The PDK used here is IHP SG13G2 with a modified .lib file: the timing, capacitance and power values were changed, while the .lef, .gds and wire RC files are unchanged. All results below are for the modified .lib, and differ from what the original PDK gives.

File: src/rtl/lfsr_pkg.sv
// Shared LFSR definitions: state enum, all-ones lockup constant generator,
// single-step XNOR Fibonacci advance and default maximal-length tap masks.
package lfsr_pkg;

  localparam int unsigned LFSR_MAX_W = 64;

  typedef logic [LFSR_MAX_W-1:0] lfsr_word_t;

  typedef enum logic {
    WARM = 1'b0,
    RUN  = 1'b1
  } lfsr_state_t;

  localparam logic [5:0]  LFSR_TAPS_6  = 6'b110000;
  localparam logic [7:0]  LFSR_TAPS_8  = 8'b1011_1000;
  localparam logic [15:0] LFSR_TAPS_16 = 16'hB400;
  localparam logic [31:0] LFSR_TAPS_32 = 32'h8020_0003;

  // All-ones value of the given width; the XNOR-feedback fixed point.
  function automatic lfsr_word_t LFSR_LOCKUP_XNOR(input int unsigned width);
    return {LFSR_MAX_W{1'b1}} >> (LFSR_MAX_W - width);
  endfunction

  function automatic lfsr_word_t lfsr_step(input lfsr_word_t state,
                                           input lfsr_word_t taps,
                                           input int unsigned width);
    logic fb;
    fb = ~^(state & taps);
    return ((state << 1) | {{(LFSR_MAX_W-1){1'b0}}, fb}) & LFSR_LOCKUP_XNOR(width);
  endfunction

endpackage

File: src/rtl/lfsr_unroll.sv
// Combinational unroll of STAGES chained single LFSR steps.
module lfsr_unroll
  import lfsr_pkg::*;
#(
  parameter int unsigned       WIDTH  = 6,
  parameter logic [WIDTH-1:0]  TAPS   = 6'b110000,
  parameter int unsigned       STAGES = 1
) (
  input  logic [WIDTH-1:0] state_in,
  output logic [WIDTH-1:0] state_out
);

  logic [WIDTH-1:0] chain [STAGES+1];

  assign chain[0] = state_in;

  for (genvar i = 0; i < STAGES; i++) begin : g_step
    assign chain[i+1] = WIDTH'(lfsr_step(lfsr_word_t'(chain[i]), lfsr_word_t'(TAPS), WIDTH));
  end

  assign state_out = chain[STAGES];

endmodule

File: src/rtl/lfsr_prng_stream.sv
// XNOR Fibonacci LFSR random stream with seed load, warm-up discard and
// valid/ready output. Optional macro LFSR_LOCKUP_RECOVER_EN adds all-ones recovery.
module lfsr_prng_stream
  import lfsr_pkg::*;
#(
  parameter int unsigned       WIDTH  = 6,
  parameter logic [WIDTH-1:0]  TAPS   = 6'b110000,
  parameter int unsigned       OUT_W  = 1,
  parameter int unsigned       WARMUP = 0
) (
  input  logic             clk,
  input  logic             rst,
  input  logic             seed_load,
  input  logic [WIDTH-1:0] seed_in,
  input  logic             out_ready,
  output logic             out_valid,
  output logic [OUT_W-1:0] out_data,
  output logic             lockup
);

  if (WIDTH < 2 || WIDTH > LFSR_MAX_W) begin : g_bad_width
    $error("lfsr_prng_stream: WIDTH must be in 2..64");
  end
  if (OUT_W < 1 || OUT_W > WIDTH) begin : g_bad_out_w
    $error("lfsr_prng_stream: OUT_W must be in 1..WIDTH");
  end
  if (TAPS == '0) begin : g_bad_taps
    $error("lfsr_prng_stream: TAPS must not be zero");
  end
  if (WARMUP > 255) begin : g_bad_warmup
    $error("lfsr_prng_stream: WARMUP must be in 0..255");
  end

  localparam logic [WIDTH-1:0] LOCKUP_VAL = WIDTH'(LFSR_LOCKUP_XNOR(WIDTH));
  localparam logic [7:0]       WARM_LAST  = (WARMUP == 0) ? 8'd0 : 8'(WARMUP - 1);
  localparam bit               HAS_WARMUP = (WARMUP != 0);

  lfsr_state_t      fsm_p0;
  lfsr_state_t      fsm_d;
  logic [WIDTH-1:0] state_p0;
  logic [WIDTH-1:0] state_d;
  logic [WIDTH-1:0] adv_state;
  logic [7:0]       warm_cnt_p0;
  logic [7:0]       warm_cnt_d;
  logic             lockup_p0;
  logic             vld_p0;
  logic             fire;
  logic             recover;

  lfsr_unroll #(
    .WIDTH  (WIDTH),
    .TAPS   (TAPS),
    .STAGES (OUT_W)
  ) u_unroll (
    .state_in  (state_p0),
    .state_out (adv_state)
  );

`ifdef LFSR_LOCKUP_RECOVER_EN
  assign recover = (state_p0 == LOCKUP_VAL);
`else
  assign recover = 1'b0;
`endif

  assign fire = vld_p0 && out_ready;

  always_ff @(posedge clk) begin
    if (rst) begin
      fsm_p0 <= WARM;
    end else begin
      fsm_p0 <= fsm_d;
    end
  end

  // WARM exits after WARMUP advances; with no warm-up it only inserts the
  // single bubble cycle that follows reset or a seed load.
  always_comb begin
    fsm_d = fsm_p0;
    if (seed_load) begin
      fsm_d = WARM;
    end else if (recover) begin
      fsm_d = RUN;
    end else if (fsm_p0 == WARM && warm_cnt_p0 == WARM_LAST) begin
      fsm_d = RUN;
    end
  end

  always_comb begin
    vld_p0 = (fsm_p0 == RUN) && !recover;
  end

  always_comb begin
    state_d    = state_p0;
    warm_cnt_d = warm_cnt_p0;
    if (seed_load) begin
      state_d    = seed_in;
      warm_cnt_d = 8'd0;
    end else if (recover) begin
      state_d = '0;
    end else if (fsm_p0 == WARM) begin
      if (HAS_WARMUP) begin
        state_d = adv_state;
        if (warm_cnt_p0 != 8'hFF) begin
          warm_cnt_d = warm_cnt_p0 + 8'd1;
        end
      end
    end else if (fire) begin
      state_d = adv_state;
    end
  end

  // Stage p0: state, warm-up counter and lockup status registers
  always_ff @(posedge clk) begin
    if (rst) begin
      state_p0    <= '0;
      warm_cnt_p0 <= 8'd0;
      lockup_p0   <= 1'b0;
    end else begin
      state_p0    <= state_d;
      warm_cnt_p0 <= warm_cnt_d;
      lockup_p0   <= (state_d == LOCKUP_VAL);
    end
  end

  assign out_valid = vld_p0;
  assign out_data  = state_p0[OUT_W-1:0];
  assign lockup    = lockup_p0;

endmodule
File: config.mk
export PLATFORM = ihp-sg13g2
export DESIGN_NAME = lfsr_prng_stream
export DESIGN_NICKNAME = d
export VERILOG_FILES = /design/src/rtl/lfsr_pkg.sv /design/src/rtl/lfsr_unroll.sv /design/src/rtl/lfsr_prng_stream.sv
export SDC_FILE = /design/constraint.sdc
export NUM_CORES = 1
export LEC_CHECK = 0
export ABC_AREA = 1
export BUFFER_PORTS_ARGS = -buffer_cell sg13g2_buf_2
export CORE_AREA = 18 18 81 84
export CTS_CLUSTER_DIAMETER = 100
export CTS_CLUSTER_SIZE = 8
export DETAILED_ROUTE_END_ITERATION = 8
export DIE_AREA = 0 0 99 102
export LIB_FILES = /design/modified/sg13g2_stdcell_typ_1p20V_25C.lib
export SETUP_SLACK_MARGIN = 0.02
export SLEW_MARGIN = 10
export SYNTH_ARGS = -nofsm -noshare
export SYNTH_HDL_FRONTEND = slang
export SYNTH_HIERARCHICAL = 1
export SYNTH_SLANG_ARGS = --single-unit
File: constraint.sdc
create_clock -name clk -period 1.3 [get_ports clk]
set_input_delay 0.195 -clock clk [delete_from_list [all_inputs] [get_ports clk]]
set_output_delay 0.195 -clock clk [all_outputs]
set_load 0.05 [all_outputs]
File: ihp-sg13g2_excerpts/config.mk
# Some lines of ihp-sg13g2/config.mk
# A value set with ?= is a default, which the design's own settings replace.
export DONT_USE_CELLS += \
sg13g2_lgcp_1 \
sg13g2_sighold \
sg13g2_slgcp_1 \
sg13g2_dfrbp_2
export IO_PLACER_V ?= Metal2
export IO_PLACER_H ?= Metal3
export CORE_MARGIN ?= 17.5
export PLACE_DENSITY ?= 0.65
export MIN_ROUTING_LAYER    ?= Metal2
export MAX_ROUTING_LAYER    ?= Metal5
File: ihp-sg13g2_excerpts/tech.lef
# Some lines of ihp-sg13g2/lef/sg13g2_tech.lef
LAYER Metal1
  TYPE ROUTING ;
  DIRECTION HORIZONTAL ;
  PITCH 0.42 ;
  WIDTH 0.16 ;
END Metal1
LAYER Metal2
  TYPE ROUTING ;
  DIRECTION VERTICAL ;
  PITCH 0.48 ;
  WIDTH 0.20 ;
END Metal2
LAYER Metal3
  TYPE ROUTING ;
  DIRECTION HORIZONTAL ;
  PITCH 0.42 ;
  WIDTH 0.20 ;
END Metal3
LAYER Metal4
  TYPE ROUTING ;
  DIRECTION VERTICAL ;
  PITCH 0.48 ;
  WIDTH 0.20 ;
END Metal4
LAYER Metal5
  TYPE ROUTING ;
  DIRECTION HORIZONTAL ;
  PITCH 0.42 ;
  WIDTH 0.20 ;
END Metal5
# Some lines of ihp-sg13g2/lef/sg13g2_stdcell.lef
SITE CoreSite
  CLASS CORE ;
  SIZE 0.48 BY 3.78 ;
END CoreSite
File: ihp-sg13g2_excerpts/setRC.tcl
# Some lines of ihp-sg13g2/setRC.tcl
# Resistance in kohm and capacitance in pF, per um of wire. Final timing uses extracted values instead.
set_layer_rc -layer Metal2 -resistance 2.53519E-03 -capacitance 1.69121E-04
set_layer_rc -layer Metal3 -resistance 1.54329E-03 -capacitance 1.82832E-04
set_layer_rc -layer Metal4 -resistance 6.31424E-04 -capacitance 1.66454E-04
set_layer_rc -layer Metal5 -resistance 6.84051E-04 -capacitance 8.57431E-05
set_wire_rc -signal -resistance 2.07259E-03 -capacitance 1.73072E-04
set_wire_rc -clock -resistance 2.48603E-03 -capacitance 1.44812E-04
File: ihp-sg13g2_excerpts/modified/cells.lib
/* Modified .lib (not the original IHP SG13G2 values) */
/* An excerpt, not the whole library; the values are the modified ones that the flow read. Cells:
   for some kinds of gate, the type with the most instances after synthesis (run 1). Some cells of
   the worst setup path after synthesis (run 1) are included. Some of that path's arcs have their
   delay table, with only the index points near the path's slews and loads. Further tables are
   examples, with their first few index points only. Other cells, attributes and tables are omitted.
   */
/* /design/modified/sg13g2_stdcell_typ_1p20V_25C.lib (modified) */
library (sg13g2_stdcell_typ_1p20V_25C) {
  delay_model : table_lookup;
  capacitive_load_unit (1,pf);
  leakage_power_unit : "1pW";
  time_unit : "1ns";
  voltage_unit : "1V";
  nom_voltage : 1.2;
  power_lut_template (POWER_7x7ds1) {
    variable_1 : input_transition_time;
    variable_2 : total_output_net_capacitance;
  }
  lu_table_template (TIMING_DELAY_7x7ds1) {
    variable_1 : input_net_transition;
    variable_2 : total_output_net_capacitance;
  }
  power_lut_template (passive_POWER_7x1ds1) {
    variable_1 : input_transition_time;
  }
  cell (sg13g2_a21oi_1) {
    area : 9.072;
    cell_leakage_power : 100.74;
    pin (Y) {
      direction : "output";
      function : "!((A1*A2)+B1)";
      timing () {
        related_pin : "A1";
        timing_sense : negative_unate;
        timing_type : combinational;
        cell_rise (TIMING_DELAY_7x7ds1) {
          index_1 ("0.0186, 0.0966, 0.174");
          index_2 ("0.001, 0.0234");
          values ( \
            "0.0455029, 0.173342", \
            "0.0704684, 0.204827", \
            "0.0841345, 0.231298" \
          );
        }
      }
      internal_power () {
        related_pin : "B1";
        rise_power (POWER_7x7ds1) {
          index_1 ("0.0186, 0.0966, 0.174");
          index_2 ("0.001, 0.0234");
          values ( \
            "0.00209454, 0.00251245", \
            "0.00203902, 0.00228001", \
            "0.00218285, 0.00220851" \
          );
        }
      }
    }
    pin (A1) {
      direction : "input";
      capacitance : 0.00301392;
    }
    pin (A2) {
      direction : "input";
      capacitance : 0.00304949;
    }
    pin (B1) {
      direction : "input";
      capacitance : 0.00287829;
    }
  }
  cell (sg13g2_buf_1) {
    area : 7.2576;
    cell_leakage_power : 65.087;
    pin (X) {
      direction : "output";
      function : "A";
      timing () {
        related_pin : "A";
        timing_sense : positive_unate;
        timing_type : combinational;
        cell_rise (TIMING_DELAY_7x7ds1) {
          index_1 ("0.0186, 0.0966");
          index_2 ("0.001, 0.0234");
          values ( \
            "0.0516889, 0.119928", \
            "0.0862933, 0.155197" \
          );
        }
      }
    }
    pin (A) {
      direction : "input";
      capacitance : 0.00278397;
    }
  }
  cell (sg13g2_dfrbpq_1) {
    area : 48.9888;
    cell_leakage_power : 515.621;
    pin (Q) {
      direction : "output";
      function : "IQ";
      timing () {
        related_pin : "CLK";
        timing_sense : non_unate;
        timing_type : rising_edge;
        cell_rise (TIMING_DELAY_7x7ds1) {
          index_1 ("0.0186, 0.0966, 0.174");
          index_2 ("0.0648, 0.108");
          values ( \
            "0.367049, 0.49735", \
            "0.408364, 0.538751", \
            "0.436187, 0.566534" \
          );
        }
      }
    }
    pin (CLK) {
      direction : "input";
      capacitance : 0.004293;
      internal_power () {
        rise_power (passive_POWER_7x1ds1) {
          index_1 ("0.0186, 0.0966, 0.174");
          values ( \
            "0.013698, 0.013219, 0.0132518" \
          );
        }
      }
    }
    pin (D) {
      direction : "input";
      capacitance : 0.00220041;
    }
    pin (RESET_B) {
      direction : "input";
      capacitance : 0.00788432;
    }
    ff (IQ,IQN) {
      clear : "RESET_B'";
      clocked_on : "CLK";
      next_state : "D";
    }
  }
  cell (sg13g2_inv_1) {
    area : 5.4432;
    cell_leakage_power : 32.1316;
    pin (Y) {
      direction : "output";
      function : "!(A)";
      timing () {
        related_pin : "A";
        timing_sense : negative_unate;
        timing_type : combinational;
        cell_rise (TIMING_DELAY_7x7ds1) {
          index_1 ("0.0186, 0.0966, 0.174");
          index_2 ("0.001, 0.0234, 0.039");
          values ( \
            "0.0271454, 0.112064, 0.169141", \
            "0.0525801, 0.16814, 0.227491", \
            "0.0652863, 0.21256, 0.278833" \
          );
        }
      }
    }
    pin (A) {
      direction : "input";
      capacitance : 0.00369901;
    }
  }
  cell (sg13g2_nand2_1) {
    area : 7.2576;
    cell_leakage_power : 42.2477;
    pin (Y) {
      direction : "output";
      function : "!(A*B)";
      timing () {
        related_pin : "A";
        timing_sense : negative_unate;
        timing_type : combinational;
        cell_rise (TIMING_DELAY_7x7ds1) {
          index_1 ("0.0186, 0.0966");
          index_2 ("0.001, 0.0234");
          values ( \
            "0.0238539, 0.0912033", \
            "0.0458909, 0.135989" \
          );
        }
      }
      internal_power () {
        related_pin : "B";
        rise_power (POWER_7x7ds1) {
          index_1 ("0.0186, 0.0966, 0.174");
          index_2 ("0.001, 0.0234");
          values ( \
            "0.00191815, 0.00206323", \
            "0.00176814, 0.00192937", \
            "0.00188254, 0.00186873" \
          );
        }
      }
    }
    pin (A) {
      direction : "input";
      capacitance : 0.00305909;
    }
    pin (B) {
      direction : "input";
      capacitance : 0.00315681;
    }
  }
  cell (sg13g2_nand2_2) {
    area : 10.8864;
    pin (Y) {
      direction : "output";
      function : "!(A*B)";
      timing () {
        related_pin : "A";
        timing_sense : negative_unate;
        timing_type : combinational;
        cell_fall (TIMING_DELAY_7x7ds1) {
          index_1 ("0.3294, 0.6408");
          index_2 ("0.001, 0.0468, 0.078");
          values ( \
            "0.0801523, 0.275538, 0.363221", \
            "0.104308, 0.364068, 0.475374" \
          );
        }
      }
    }
    pin (A) {
      direction : "input";
      capacitance : 0.00592712;
    }
    pin (B) {
      direction : "input";
      capacitance : 0.00605592;
    }
  }
  cell (sg13g2_nand2b_1) {
    area : 9.072;
    pin (Y) {
      direction : "output";
      function : "!(!A_N*B)";
      timing () {
        related_pin : "B";
        timing_sense : negative_unate;
        timing_type : combinational;
        cell_rise (TIMING_DELAY_7x7ds1) {
          index_1 ("0.0966, 0.174");
          index_2 ("0.001, 0.0234, 0.039");
          values ( \
            "0.0549562, 0.140519, 0.187248", \
            "0.0694819, 0.176903, 0.228845" \
          );
        }
      }
    }
    pin (A_N) {
      direction : "input";
      capacitance : 0.00237671;
    }
    pin (B) {
      direction : "input";
      capacitance : 0.00320689;
    }
  }
  cell (sg13g2_nand3_1) {
    area : 9.072;
    pin (Y) {
      direction : "output";
      function : "!(A*B*C)";
      timing () {
        related_pin : "B";
        timing_sense : negative_unate;
        timing_type : combinational;
        cell_fall (TIMING_DELAY_7x7ds1) {
          index_1 ("0.0186, 0.0966, 0.174");
          index_2 ("0.001, 0.0234");
          values ( \
            "0.0559805, 0.198075", \
            "0.0832659, 0.234218", \
            "0.101259, 0.267342" \
          );
        }
      }
    }
    pin (A) {
      direction : "input";
      capacitance : 0.00305256;
    }
    pin (B) {
      direction : "input";
      capacitance : 0.00319006;
    }
    pin (C) {
      direction : "input";
      capacitance : 0.00315792;
    }
  }
  cell (sg13g2_nor2_1) {
    area : 7.2576;
    cell_leakage_power : 47.2664;
    pin (Y) {
      direction : "output";
      function : "!(A+B)";
      timing () {
        related_pin : "A";
        timing_sense : negative_unate;
        timing_type : combinational;
        cell_rise (TIMING_DELAY_7x7ds1) {
          index_1 ("0.0186, 0.0966");
          index_2 ("0.001, 0.0234");
          values ( \
            "0.0469816, 0.193667", \
            "0.0734839, 0.228525" \
          );
        }
      }
    }
    pin (A) {
      direction : "input";
      capacitance : 0.00346638;
    }
    pin (B) {
      direction : "input";
      capacitance : 0.00332773;
    }
  }
  cell (sg13g2_tiehi) {
    area : 7.2576;
    cell_leakage_power : 58.0661;
    pin (L_HI) {
      direction : "output";
      function : "1";
    }
  }
}
Results with the modified .lib:
; Word-level counts from Yosys, hierarchy flattened
; Index checks and enable logic that the tools add are counted.
[totals]
reg_bits = 8
inputBits = 10
output_inout_bits = 3
elab_cells = 11
[classes]
eq_ne = 1
mux = 3
bitwise_logic = 1
reduce_logical = 3
[op_table]
columns = op, count
row1 = $reduce_xnor A64 Y1, 1
row2 = $mux W6, 3
row3 = $eq A6 B6 Y1 const B, 1
row4 = $or A6 B1 Y6, 1
row5 = $reduce_or A2 Y1, 1
row6 = $logic_and A1 B1 Y1, 1

; Logic depth before layout (Yosys ltp)
; Gate-level depths: netlist (run 1).
[depth]
word_depth = 6
ltp_mapped = 8

; Cells and area by module
; Netlist (run 1), hierarchy kept.
[modules_own_cells]
columns = module, instances, cells_per_inst, area_each_um2
row1 = lfsr_prng_stream, 1, 53, 778.4
row2 = lfsr_unroll, 1, 10, 83.5

; Least setup slack after synthesis (run 1)
; Ideal clock, no wire load.
[synth_timing]
path_kind = reg-to-reg
start = reg fsm_p0
end = reg lockup_p0, in the netlist lockup
setup_time_ns = 0.137
t_arrival_ns = 0.916
required_ns = 1.163
slack_ns = 0.247
stages_incl_launch_ff = 7
n_path_buf = 0
period_less_slack_ns = 1.053
cell_sequence = dfrbpq_1 > nand2_2 > nand2b_1 > nand3_1 > nand2_1 > nand3_1 > nor2_1
[synth_via]
elab_chain_len = 5
[synth_lines]
columns = item, line_no
row1 = "start, declared", lfsr_prng_stream.sv:38  ; lfsr_state_t fsm_p0;
row2 = "start signal, assigned", lfsr_prng_stream.sv:71  ; fsm_p0 <= fsm_d;
row3 = $logic_and A1 B1 Y1, lfsr_prng_stream.sv:65  ; assign fire = vld_p0 && out_ready;
row4 = $mux W6, lfsr_prng_stream.sv:107  ; end else if (fire) begin
row5 = $mux W6 *, lfsr_prng_stream.sv:100  ; end else if (fsm_p0 == WARM) begin
row6 = $mux W6 *, lfsr_prng_stream.sv:95  ; if (seed_load) begin
row7 = $eq A6 B6 Y1 *, lfsr_prng_stream.sv:121  ; lockup_p0 <= (state_d == LOCKUP_VAL);
row8 = "end signal, assigned", lfsr_prng_stream.sv:121
row9 = "end, declared", lfsr_prng_stream.sv:45  ; logic lockup_p0;
; Every way passes the cells marked *; elsewhere a longest branch is shown, timed or not.
; A chain may end at the register's enable or synchronous reset.

; Final worst setup path (run 1)
; Ends and elaborated chain as after synthesis.

; Use of the excerpt's cells after synthesis (run 1)
[synth_cell_usage]
columns = cell, count, area_um2
row1 = nand2_1, 13, 94.3
row2 = nand3_1, 10, 90.7
row3 = dfrbpq_1, 8, 391.9
row4 = a21oi_1, 5, 45.4
row5 = nand2b_1, 5, 45.4
row6 = buf_1, 5, 36.3
row7 = inv_1, 4, 21.8
row8 = nand2_2, 3, 32.7
row9 = nor2_1, 2, 14.5
row10 = tiehi, 1, 7.3
row11 = types not in the excerpt (3), 7, 81.6
row12 = all cells, 63, 861.8

; Slew, load and delay along the worst setup path after synthesis (run 1)
; Ideal clock, no wire load.
[synth_launch]
path_kind = reg-to-reg
launch_clock_arrival_ns = 0.0000
[synth_arcs]
columns = cell, arc, edge_in_out, in_slew_ns, load_pF, arc_delay_ns
row1 = dfrbpq_1, CLK -> Q, rise -> rise, 0.0000, 0.0757, 0.3900
row2 = nand2_2, A -> Y, rise -> fall, 0.3408, 0.0184, 0.1563
row3 = nand2b_1, B -> Y, fall -> rise, 0.1224, 0.0033, 0.0693
row4 = nand3_1, B -> Y, rise -> fall, 0.0508, 0.0061, 0.1001
row5 = nand2_1, A -> Y, fall -> rise, 0.0865, 0.0033, 0.0520
row6 = nand3_1, B -> Y, rise -> fall, 0.0397, 0.0035, 0.0795
row7 = nor2_1, A -> Y, fall -> rise, 0.0600, 0.0022, 0.0690
[synth_capture]
t_arrival_ns = 0.9163
required_ns = 1.1632
slack_ns = 0.2469

Results with the modified .lib:
==> results of run 1 <==
==> sequential cells by signal, summed over array words and instances, names as in the netlist <==
| name | flops |
|---|---|
| fsm_p0 | 1 |
| state_p0 | 6 |
| lockup | 1 |
==> per-stage QoR <==
step	instances	total power, uW
3_5_place_dp	77	508
2_1_floorplan	70	486
6_report	80	613
3_3_place_gp	77	506
5_1_grt	80	636
4_1_cts	80	615
==> final timing paths <==
check,startpoint,to,slack (ns),depth (start not counted)
setup / recovery,fsm_p0,lockup,0.28,6
hold reg to reg,state_p0[3],state_p0[3],0.47,3
hold / removal,rst,state_p0[5],0.20,2
setup reg to reg,fsm_p0,lockup,0.28,6
==> kinds of logic (layout without fill, tap and decap cells) <==
family | Yosys count | in the layout | share of synthesized area, %
AND/OR/NAND/NOR | 38 | 38 | 39.6
buffers and inverters | 11 | 21 | 8.84
flip-flops | 8 | 8 | 45.5
AO/OA/AOI/OAI | 5 | 5 | 5.26
other | 1 | 8 | 0.842
==> power by group <==
group | switching [uW] | internal [uW] | total [uW]
combinational | 37.7 | 26.9 | 64.6
clock | 61.9 | 49.5 | 112
sequential | 7.83 | 429 | 436
total | 107 | 505 | 613
==> area by class of cell <==
cell class                      count  area share (%)
Sequential cell                     8            38.7
Multi-Input combinational cell     43            38.2
Timing Repair Buffer               12            10.8
Tie cell                            8            5.73
Inverter                            6            3.94
Clock buffer                        3            2.69
==> per-layer routing <==
layer,track usage [%],vias up,wire [um]
Metal1,-,232,-
Metal2,6.72,183,896
Metal3,3.68,6,697
Metal4,0,0,10
Metal5,0,-,0
==> cells in the final DEF, fill, tap and decap left out, drive strengths merged <==
cell | synthesis | layout
nand2 | 16 | 16
buf | 5 | 15
nand3 | 10 | 10
dfrbpq | 8 | 8
tiehi | 1 | 8
inv | 6 | 6
nand3b | 5 | 5
nand2b | 5 | 5
a21oi | 5 | 5
nor2 | 2 | 2
==> results.toml, run 1 <==
[outcome]
status = "finished, final reports clean"

[synth]
synth_cells = 63
ys.warnings.count = 4
synth_top_area_share_pct = 45.5
synth_top_area_cell = "dfrbpq_1"
synthDistinctLibCells = 13
yosys_register_bits = 8
synth_area_leaders = "dfrbpq_1 45%, nand2_1 11%, nand3_1 11%"
synth_common_cells = "13 x nand2_1, 10 x nand3_1, 8 x dfrbpq_1"
syn_area_per_cell_um2 = 13.7
synthFlopType = "dfrbpq_1"
yosysSeqAreaShare_pct = 45.5
synth.cell_area_um2 = 862
yosysMostFrequentCell = "nand2_1"

[worst_setup_path]
crit_fanout = 8
crit_type = "reg -> reg"
critical_path_arrival_ns = 1.05
crit_slowest_cell = "dfrbpq_1"
required_ns = 1.33
critPathBufInv = 0
crit_path_end_kind = "flip-flop"
crit_chain = "nand2_2, nand2_1, nand3_1, nand2_1, nand3_1, nor2_1"
cp_slowest_stage_delay_ns = 0.31
cp-start-kind = "flip-flop"
path_delay_family = "simple AND/OR/NAND/NOR gates"

[detailed_routing]
drt-total-wl_mm = 1.60
vias = 421
drcViolationCount = 0
drtIter0Drc = 35
drt_pre_antenna_iters = 4
drt-vias-per-instance = 5.26
ant_nets = 0
post_drt_wl_per_cell_um = 20.1

[clock_tree]
cts_max_level = 1
cts_sinks = 8
clk_pin_slew_ns = 0.06
cts_setup_buffers = 0
root_buffer = "buf_2"
cts-hold-fix-buffers = 0
cts_tree = "built"
cts_made_buffers = 3
clock_path_buffers = 2
cts-resized-gates = 0
clock_latency_ns = 0.17

[floorplan]
dieArea_um2 = 10100
num_rows = 17
start_util_pct = 21.5
well_tap_count = 0
coreArea_um2 = 4010
die_h_um = 102
ioPinCount = 13
die_width_um = 99

[global_routing]
overflow = 0
grt_pass1_vias = 450
antenna_found_initial = 0
grt_max_degree = 9
grt_pass1_wl_mm = 2.70
grtUsageTotal_pct = 2.52

[finish]
nNetsFinal = 92
multi_input_area_um2 = 386
final_util_pct = 25.2
antenna_cells = 0
fillers = 298
area_growth_pct = 17.5
seqCellArea_um2 = 392
post-route-cell-area_um2 = 1010
layout-drive-gt1-share_pct = 25.0

[power_and_ir_drop]
leakagePower_uw = 0.183
p_per_area_nw_per_um2 = 605
ir_drop_v = 0.00231

[sta]
setup_viol = 0
fmax_mhz = 985
min_period_ns = 1.02
layout_setup_ws_ns = 0.285
fin_skew_ns = 0.00196
tightest_slew_ns = 0.176
slew_violations = 0
period_share_pct = 78.1
whs_ns = 0.197
fin_tns_setup_ns = 0
hold_viol = 0
drv_fanout = 0
rsz0062_at_grt = "false"
slew_headroom_pct = 93.0

[min_path]
min_path_type = "in -> reg"

[place]
gp_congestion = 0.480
port_buffers = 12
dp_slack_ns = 0.307
hpwlAfterDp_mm = 1.40
placed_area_um2 = 985

[run]
cap_violations = 0
(Power assumes the default switching activity.)
==> inputs of run 2 (changes only) <==
==> constraint.sdc (replaced) <==
create_clock -name clk -period 1.02 [get_ports clk]
set_input_delay 0.153 -clock clk [delete_from_list [all_inputs] [get_ports clk]]
set_output_delay 0.153 -clock clk [all_outputs]
set_load 0.05 [all_outputs]
Results with the modified .lib:
==> run 2 against run 1 <==
Net effect: global-route usage fell by 0.11 points; critical endpoint unchanged; worst setup slack got worse by 0.17 ns; largest power group unchanged; largest cell class unchanged; power rose by 31%; utilization rose by 0.77 points; via count rose by 0.71%; sequential power rose by 28%; flip-flop and latch count did not move; highest routed layer unchanged; register-to-register slack got worse by 0.17 ns; first-iteration DRC count fell by 34%; die area did not move; count of clock-buffer cells in the layout rose by 1.
==> results.toml, run 2 (synthesis gave the netlist of run 1 again) <==
[floorplan]
num_rows = 17
ioPinCount = 13
start_util_pct = 21.5
die_h_um = 102
die_width_um = 99
coreArea_um2 = 4010
dieArea_um2 = 10100
well_tap_count = 0

[detailed_routing]
drcViolationCount = 0
vias = 424
drt-total-wl_mm = 1.49
drt_pre_antenna_iters = 2
ant_nets = 0
drtIter0Drc = 23
post_drt_wl_per_cell_um = 17.9
drt-vias-per-instance = 5.11

[worst_setup_path]
cp-start-kind = "flip-flop"
critical_path_arrival_ns = 0.94
startpoint = "state_p0[4]"
required_ns = 1.06
crit_fanout = 4
r2r_slack_ns = 0.12
crit_path_end_kind = "flip-flop"
crit_type = "reg -> reg"
timing.rr.start = "state_p0[4]"

[global_routing]
grt_pass1_vias = 425
antenna_found_initial = 0
grtUsageTotal_pct = 2.41
grt_pass1_wl_mm = 2.51
overflow = 0
grt_max_degree = 9

[power_and_ir_drop]
power_uw = 801
p_per_area_nw_per_um2 = 768
leakagePower_uw = 0.182
ir_drop_v = 0.0183

[place]
gp_congestion = 0.494
port_buffers = 12
hpwlAfterDp_mm = 1.23

[finish]
nNetsFinal = 94
final_common_cell = "buf_2"
top_register = "state_p0"
largest_register_ffs = 6
final_cell_mix = "15 x buf_2, 12 x nand2_1, 10 x nand3_1"
area_growth_pct = 21.1
antenna_cells = 0
layout-drive-gt1-share_pct = 28.9

[sta]
hold_viol = 0
slew_violations = 0
fin_skew_ns = 0.00588
drv_fanout = 0
rsz0062_at_grt = "true"
slew_headroom_pct = 94.5
setup_viol = 0
period_share_pct = 88.4
whs_ns = 0.152
min_period_ns = 0.902
fin_tns_setup_ns = 0
fmax_mhz = 1110
tightest_slew_ns = 0.138

[clock_tree]
cts_made_buffers = 3
cts_sinks = 8
clock_latency_ns = 0.17
clk_pin_slew_ns = 0.07
root_buffer = "buf_2"
clock_path_buffers = 2
cts-hold-fix-buffers = 0
cts_tree = "built"
cts_max_level = 1

[run]
cap_violations = 0

[min_path]
hold_path_startpoint = "rst"
min_path_type = "in -> reg"

[outcome]
status = "finished, final reports clean"
run 2: what timing repair did:
action	in CTS	in global routing
resized for setup	0	3
endpoints found under the hold margin	0	0
setup endpoints to repair	0	1
setup buffers	0	1
run 2: worst max-delay path, cell delays in order, from the launching register on:
cell,delay (ns)
dfrbpq_2,0.25
inv_4,0.04
nand2_2,0.05
nand2_2,0.03
nand3b_1,0.07
nand3_1,0.12
nand2_1,0.06
nand3_1,0.08
nor2_1,0.07
run 2: final timing paths:
kind | depth (start not counted) | end
setup / recovery | 8 | lockup
hold / removal | 2 | state_p0[0]
setup reg to reg | 8 | lockup
hold reg to reg | 3 | state_p0[3]
run 2: area by class of cell:
type	count	area, um2
clock buffer	4	34.5
fill	299	2970
inverter	6	39.9
multi-input combinational	43	390
sequential	8	397
tie	8	58.1
timing repair buffer	14	123
run 2: report_power, final:
group	total [uW]	internal [uW]	switching [uW]
logic	84.8	35.6	49.2
clock network	160	75.0	84.5
registers	557	548	8.39
run 2: per-layer routing:
metal   GRT usage [%]  vias up  wire length, um  share of wire, %
Metal1              -      238                -                 -
Metal2           6.21      176              760                51
Metal3           3.68       10              692                47
Metal4              0        0               33               2.2
Metal5              0        -                0                 0
run 2: stage by stage:
| step | util, % | worst slack (ns) | instance area, um2 | instances |
|---|---|---|---|---|
| after floorplan | - | 0.0903 | 914 | 70 |
| after global placement | 24.8 | 0.0922 | 994 | 78 |
| after detailed placement | 24.8 | 0.0907 | 994 | 78 |
| after CTS | 25.7 | 0.0601 | 1030 | 82 |
| after global routing | 26.0 | 0.00503 | 1040 | 83 |
| final | 26.0 | 0.118 | 1040 | 83 |
==> inputs of run 3 (changes only) <==
--- a/config.mk
+++ b/config.mk
@@ -7,15 +7,14 @@
 export LEC_CHECK = 0
 export ABC_AREA = 1
 export BUFFER_PORTS_ARGS = -buffer_cell sg13g2_buf_2
-export CORE_AREA = 18 18 81 84
+export CORE_AREA = 20 20 83 86
 export CTS_CLUSTER_DIAMETER = 100
 export CTS_CLUSTER_SIZE = 8
 export DETAILED_ROUTE_END_ITERATION = 8
-export DIE_AREA = 0 0 99 102
+export DIE_AREA = 0 0 103 106
 export LIB_FILES = /design/modified/sg13g2_stdcell_typ_1p20V_25C.lib
 export SETUP_SLACK_MARGIN = 0.02
 export SLEW_MARGIN = 10
 export SYNTH_ARGS = -nofsm -noshare
 export SYNTH_HDL_FRONTEND = slang
-export SYNTH_HIERARCHICAL = 1
 export SYNTH_SLANG_ARGS = --single-unit
Results with the modified .lib:
==> run 3 against run 2 <==
Net effect: sequential share of layout area fell by 0.48 points; die area rose by 8.1%; combinational power rose by 5.1%; synthesized cell count fell by 6.3%; routed wire length rose by 3.9%; worst hold slack improved by 0.018 ns; sequential power barely moved; worst setup slack improved by 0.039 ns; cell count fell by 1.2%; power rose by 1.7%; final area rose by 0.35%; register-to-register slack improved by 0.04 ns; critical path type unchanged; largest cell class is now multi-input gates; largest power group unchanged.
==> results.toml, run 3 <==
[detailed_routing]
vias = 378
ant_nets = 0
metal4WireLength_um = 0
wl_metal3_um = 810
drt-vias-per-instance = 4.61
metal2Wirelength_um = 733
drtIter0Drc = 18
drt-total-wl_mm = 1.54
drcViolationCount = 0
drt_pre_antenna_iters = 4
post_drt_wl_per_cell_um = 18.8

[floorplan]
start_util_pct = 22.5
coreArea_um2 = 3770
dieArea_um2 = 10900
ioPinCount = 13
die_h_um = 106
num_rows = 16
well_tap_count = 0
die_width_um = 103

[place]
dp_cells = 78
port_buffers = 12
gp_congestion = 0.512

[global_routing]
grt_pass1_wl_mm = 2.46
grt_max_degree = 9
grtUsageTotal_pct = 2.23
overflow = 0
antenna_found_initial = 0
grt_pass1_vias = 402

[finish]
antenna_cells = 0
largest_register_ffs = 6
final_cell_mix = "15 x buf_2, 9 x nand2_1, 8 x nand3_1, 8 x tiehi, 7 x dfrbpq_1"
area_growth_pct = 23.0
fillers = 265
final_cells = 82
layout-drive-gt1-share_pct = 37.8
final_util_pct = 27.7
final_common_cell = "buf_2"
top_register = "state_p0"
nNetsFinal = 93

[synth]
synth_top_area_share_pct = 46.1
syn_area_per_cell_um2 = 14.4
synth.cell_area_um2 = 851
yosysSeqAreaShare_pct = 46.1
ys.warnings.count = 1
synthDistinctLibCells = 15
yosysMostFrequentCell = "nand2_1"
synth_common_cells = "9 x nand2_1, 8 x dfrbpq_1, 8 x nand3_1, 6 x nand2_2"
synthFlopType = "dfrbpq_1"
yosys_register_bits = 8
synth_area_leaders = "dfrbpq_1 46%, nand3_1 8.5%, nand2_1 7.7%"
synth_cells = 59
synth_top_area_cell = "dfrbpq_1"

[worst_setup_path]
required_ns = 1.07
crit_chain = "nand2_2, a21oi_2, a21oi_2, nor2_2, nor2b_1"
crit_type = "reg -> reg"
cp-start-kind = "flip-flop"
path_delay_family = "simple AND/OR/NAND/NOR gates"
crit_slowest_cell = "dfrbpq_2"
crit_fanout = 6
critPathBufInv = 0
cp_slowest_stage_delay_ns = 0.26
crit_path_end_kind = "flip-flop"
critPathMostFrequentCell = "a21oi_2"
critical_path_arrival_ns = 0.91

[sta]
slew_headroom_pct = 95.1
fin_tns_setup_ns = 0
rsz0062_at_grt = "false"
fin_skew_ns = 0.00273
tightest_slew_ns = 0.123
fmax_mhz = 1160
min_period_ns = 0.863
whs_ns = 0.171
hold_viol = 0
setup_viol = 0
drv_fanout = 0
period_share_pct = 84.6
slew_violations = 0

[power_and_ir_drop]
leakagePower_uw = 0.170
ir_drop_v = 0.00521
p_per_area_nw_per_um2 = 779

[clock_tree]
clk_pin_slew_ns = 0.07
cts_max_level = 1
cts_tree = "built"
root_buffer = "buf_2"
cts_made_buffers = 3
cts-hold-fix-buffers = 0
cts-resized-gates = 0
clock_latency_ns = 0.18
cts_sinks = 8
cts_setup_buffers = 0
clock_path_buffers = 2

[run]
cap_violations = 0

[min_path]
min_path_type = "in -> reg"

[outcome]
status = "finished, final reports clean"
-- run 3: cell count changes in the layout (fill, tap and decap cells not counted), moves of 2 or more --
cell	delta
a21oi_1	-5
nand3b_1	-5
a21oi_2	+4
nand2_1	-3
nor2_1	+3
nor2_2	+3
and2_1	+2
buf_1	-2
dfrbpq_1	+2
dfrbpq_2	-2
nand2_2	+2
nand3_1	-2
-- run 3: layout make-up --
| cell class | count | area, um2 | share of cell area, % |
|---|---|---|---|
| clock buffers | 4 | 34.5 | 3.29 |
| repair buffers | 12 | 109 | 10.4 |
| inverters | 7 | 45.4 | 4.33 |
| multi-input cells | 43 | 406 | 38.8 |
| tie cells | 8 | 58.1 | 5.55 |
| flip-flops and latches | 8 | 394 | 37.6 |
-- run 3: where the power goes --
group / internal (uW) / switching (uW)
clock network: 75.3 / 95.7
registers: 547 / 8.31
logic: 34.3 / 54.8
total: 656 / 159
-- run 3: path summary, 6_finish.rpt --
path / start / slack (ns) / depth (start not counted) / end
setup reg to reg: fsm_p0 / 0.16 / 5 / lockup
hold reg to reg: state_p0[1] / 0.48 / 4 / state_p0[1]
hold / removal: rst / 0.17 / 2 / state_p0[0]
setup / recovery: fsm_p0 / 0.16 / 5 / lockup
-- run 3: cells by family (layout without fill, tap and decap cells) --
family	after synthesis	in the layout	share of synthesized area, %
AO/OA/AOI/OAI	4	4	6.82
buffers and inverters	7	23	5.33
flip-flops	8	8	46.1
AND/OR/NAND/NOR	39	39	40.9
other	1	8	0.853
-- run 3: layer usage --
metal   part of all wire (%)  global-route usage (%)  vias up
Metal1                     -                       -      227
Metal5                     0                       0        -
Metal4                     0                       0        0
Metal2                    47                    4.64      151
Metal3                    52                    4.28        0
-- run 3: metrics by stage --
step           cell area, um2  total power [uW]  setup slack, ns
2_1_floorplan             904               622            0.112
3_3_place_gp             1010               653            0.145
3_5_place_dp             1010               654            0.141
4_1_cts                  1050               822            0.150
5_1_grt                  1050               841           0.0884
6_report                 1050               815            0.157
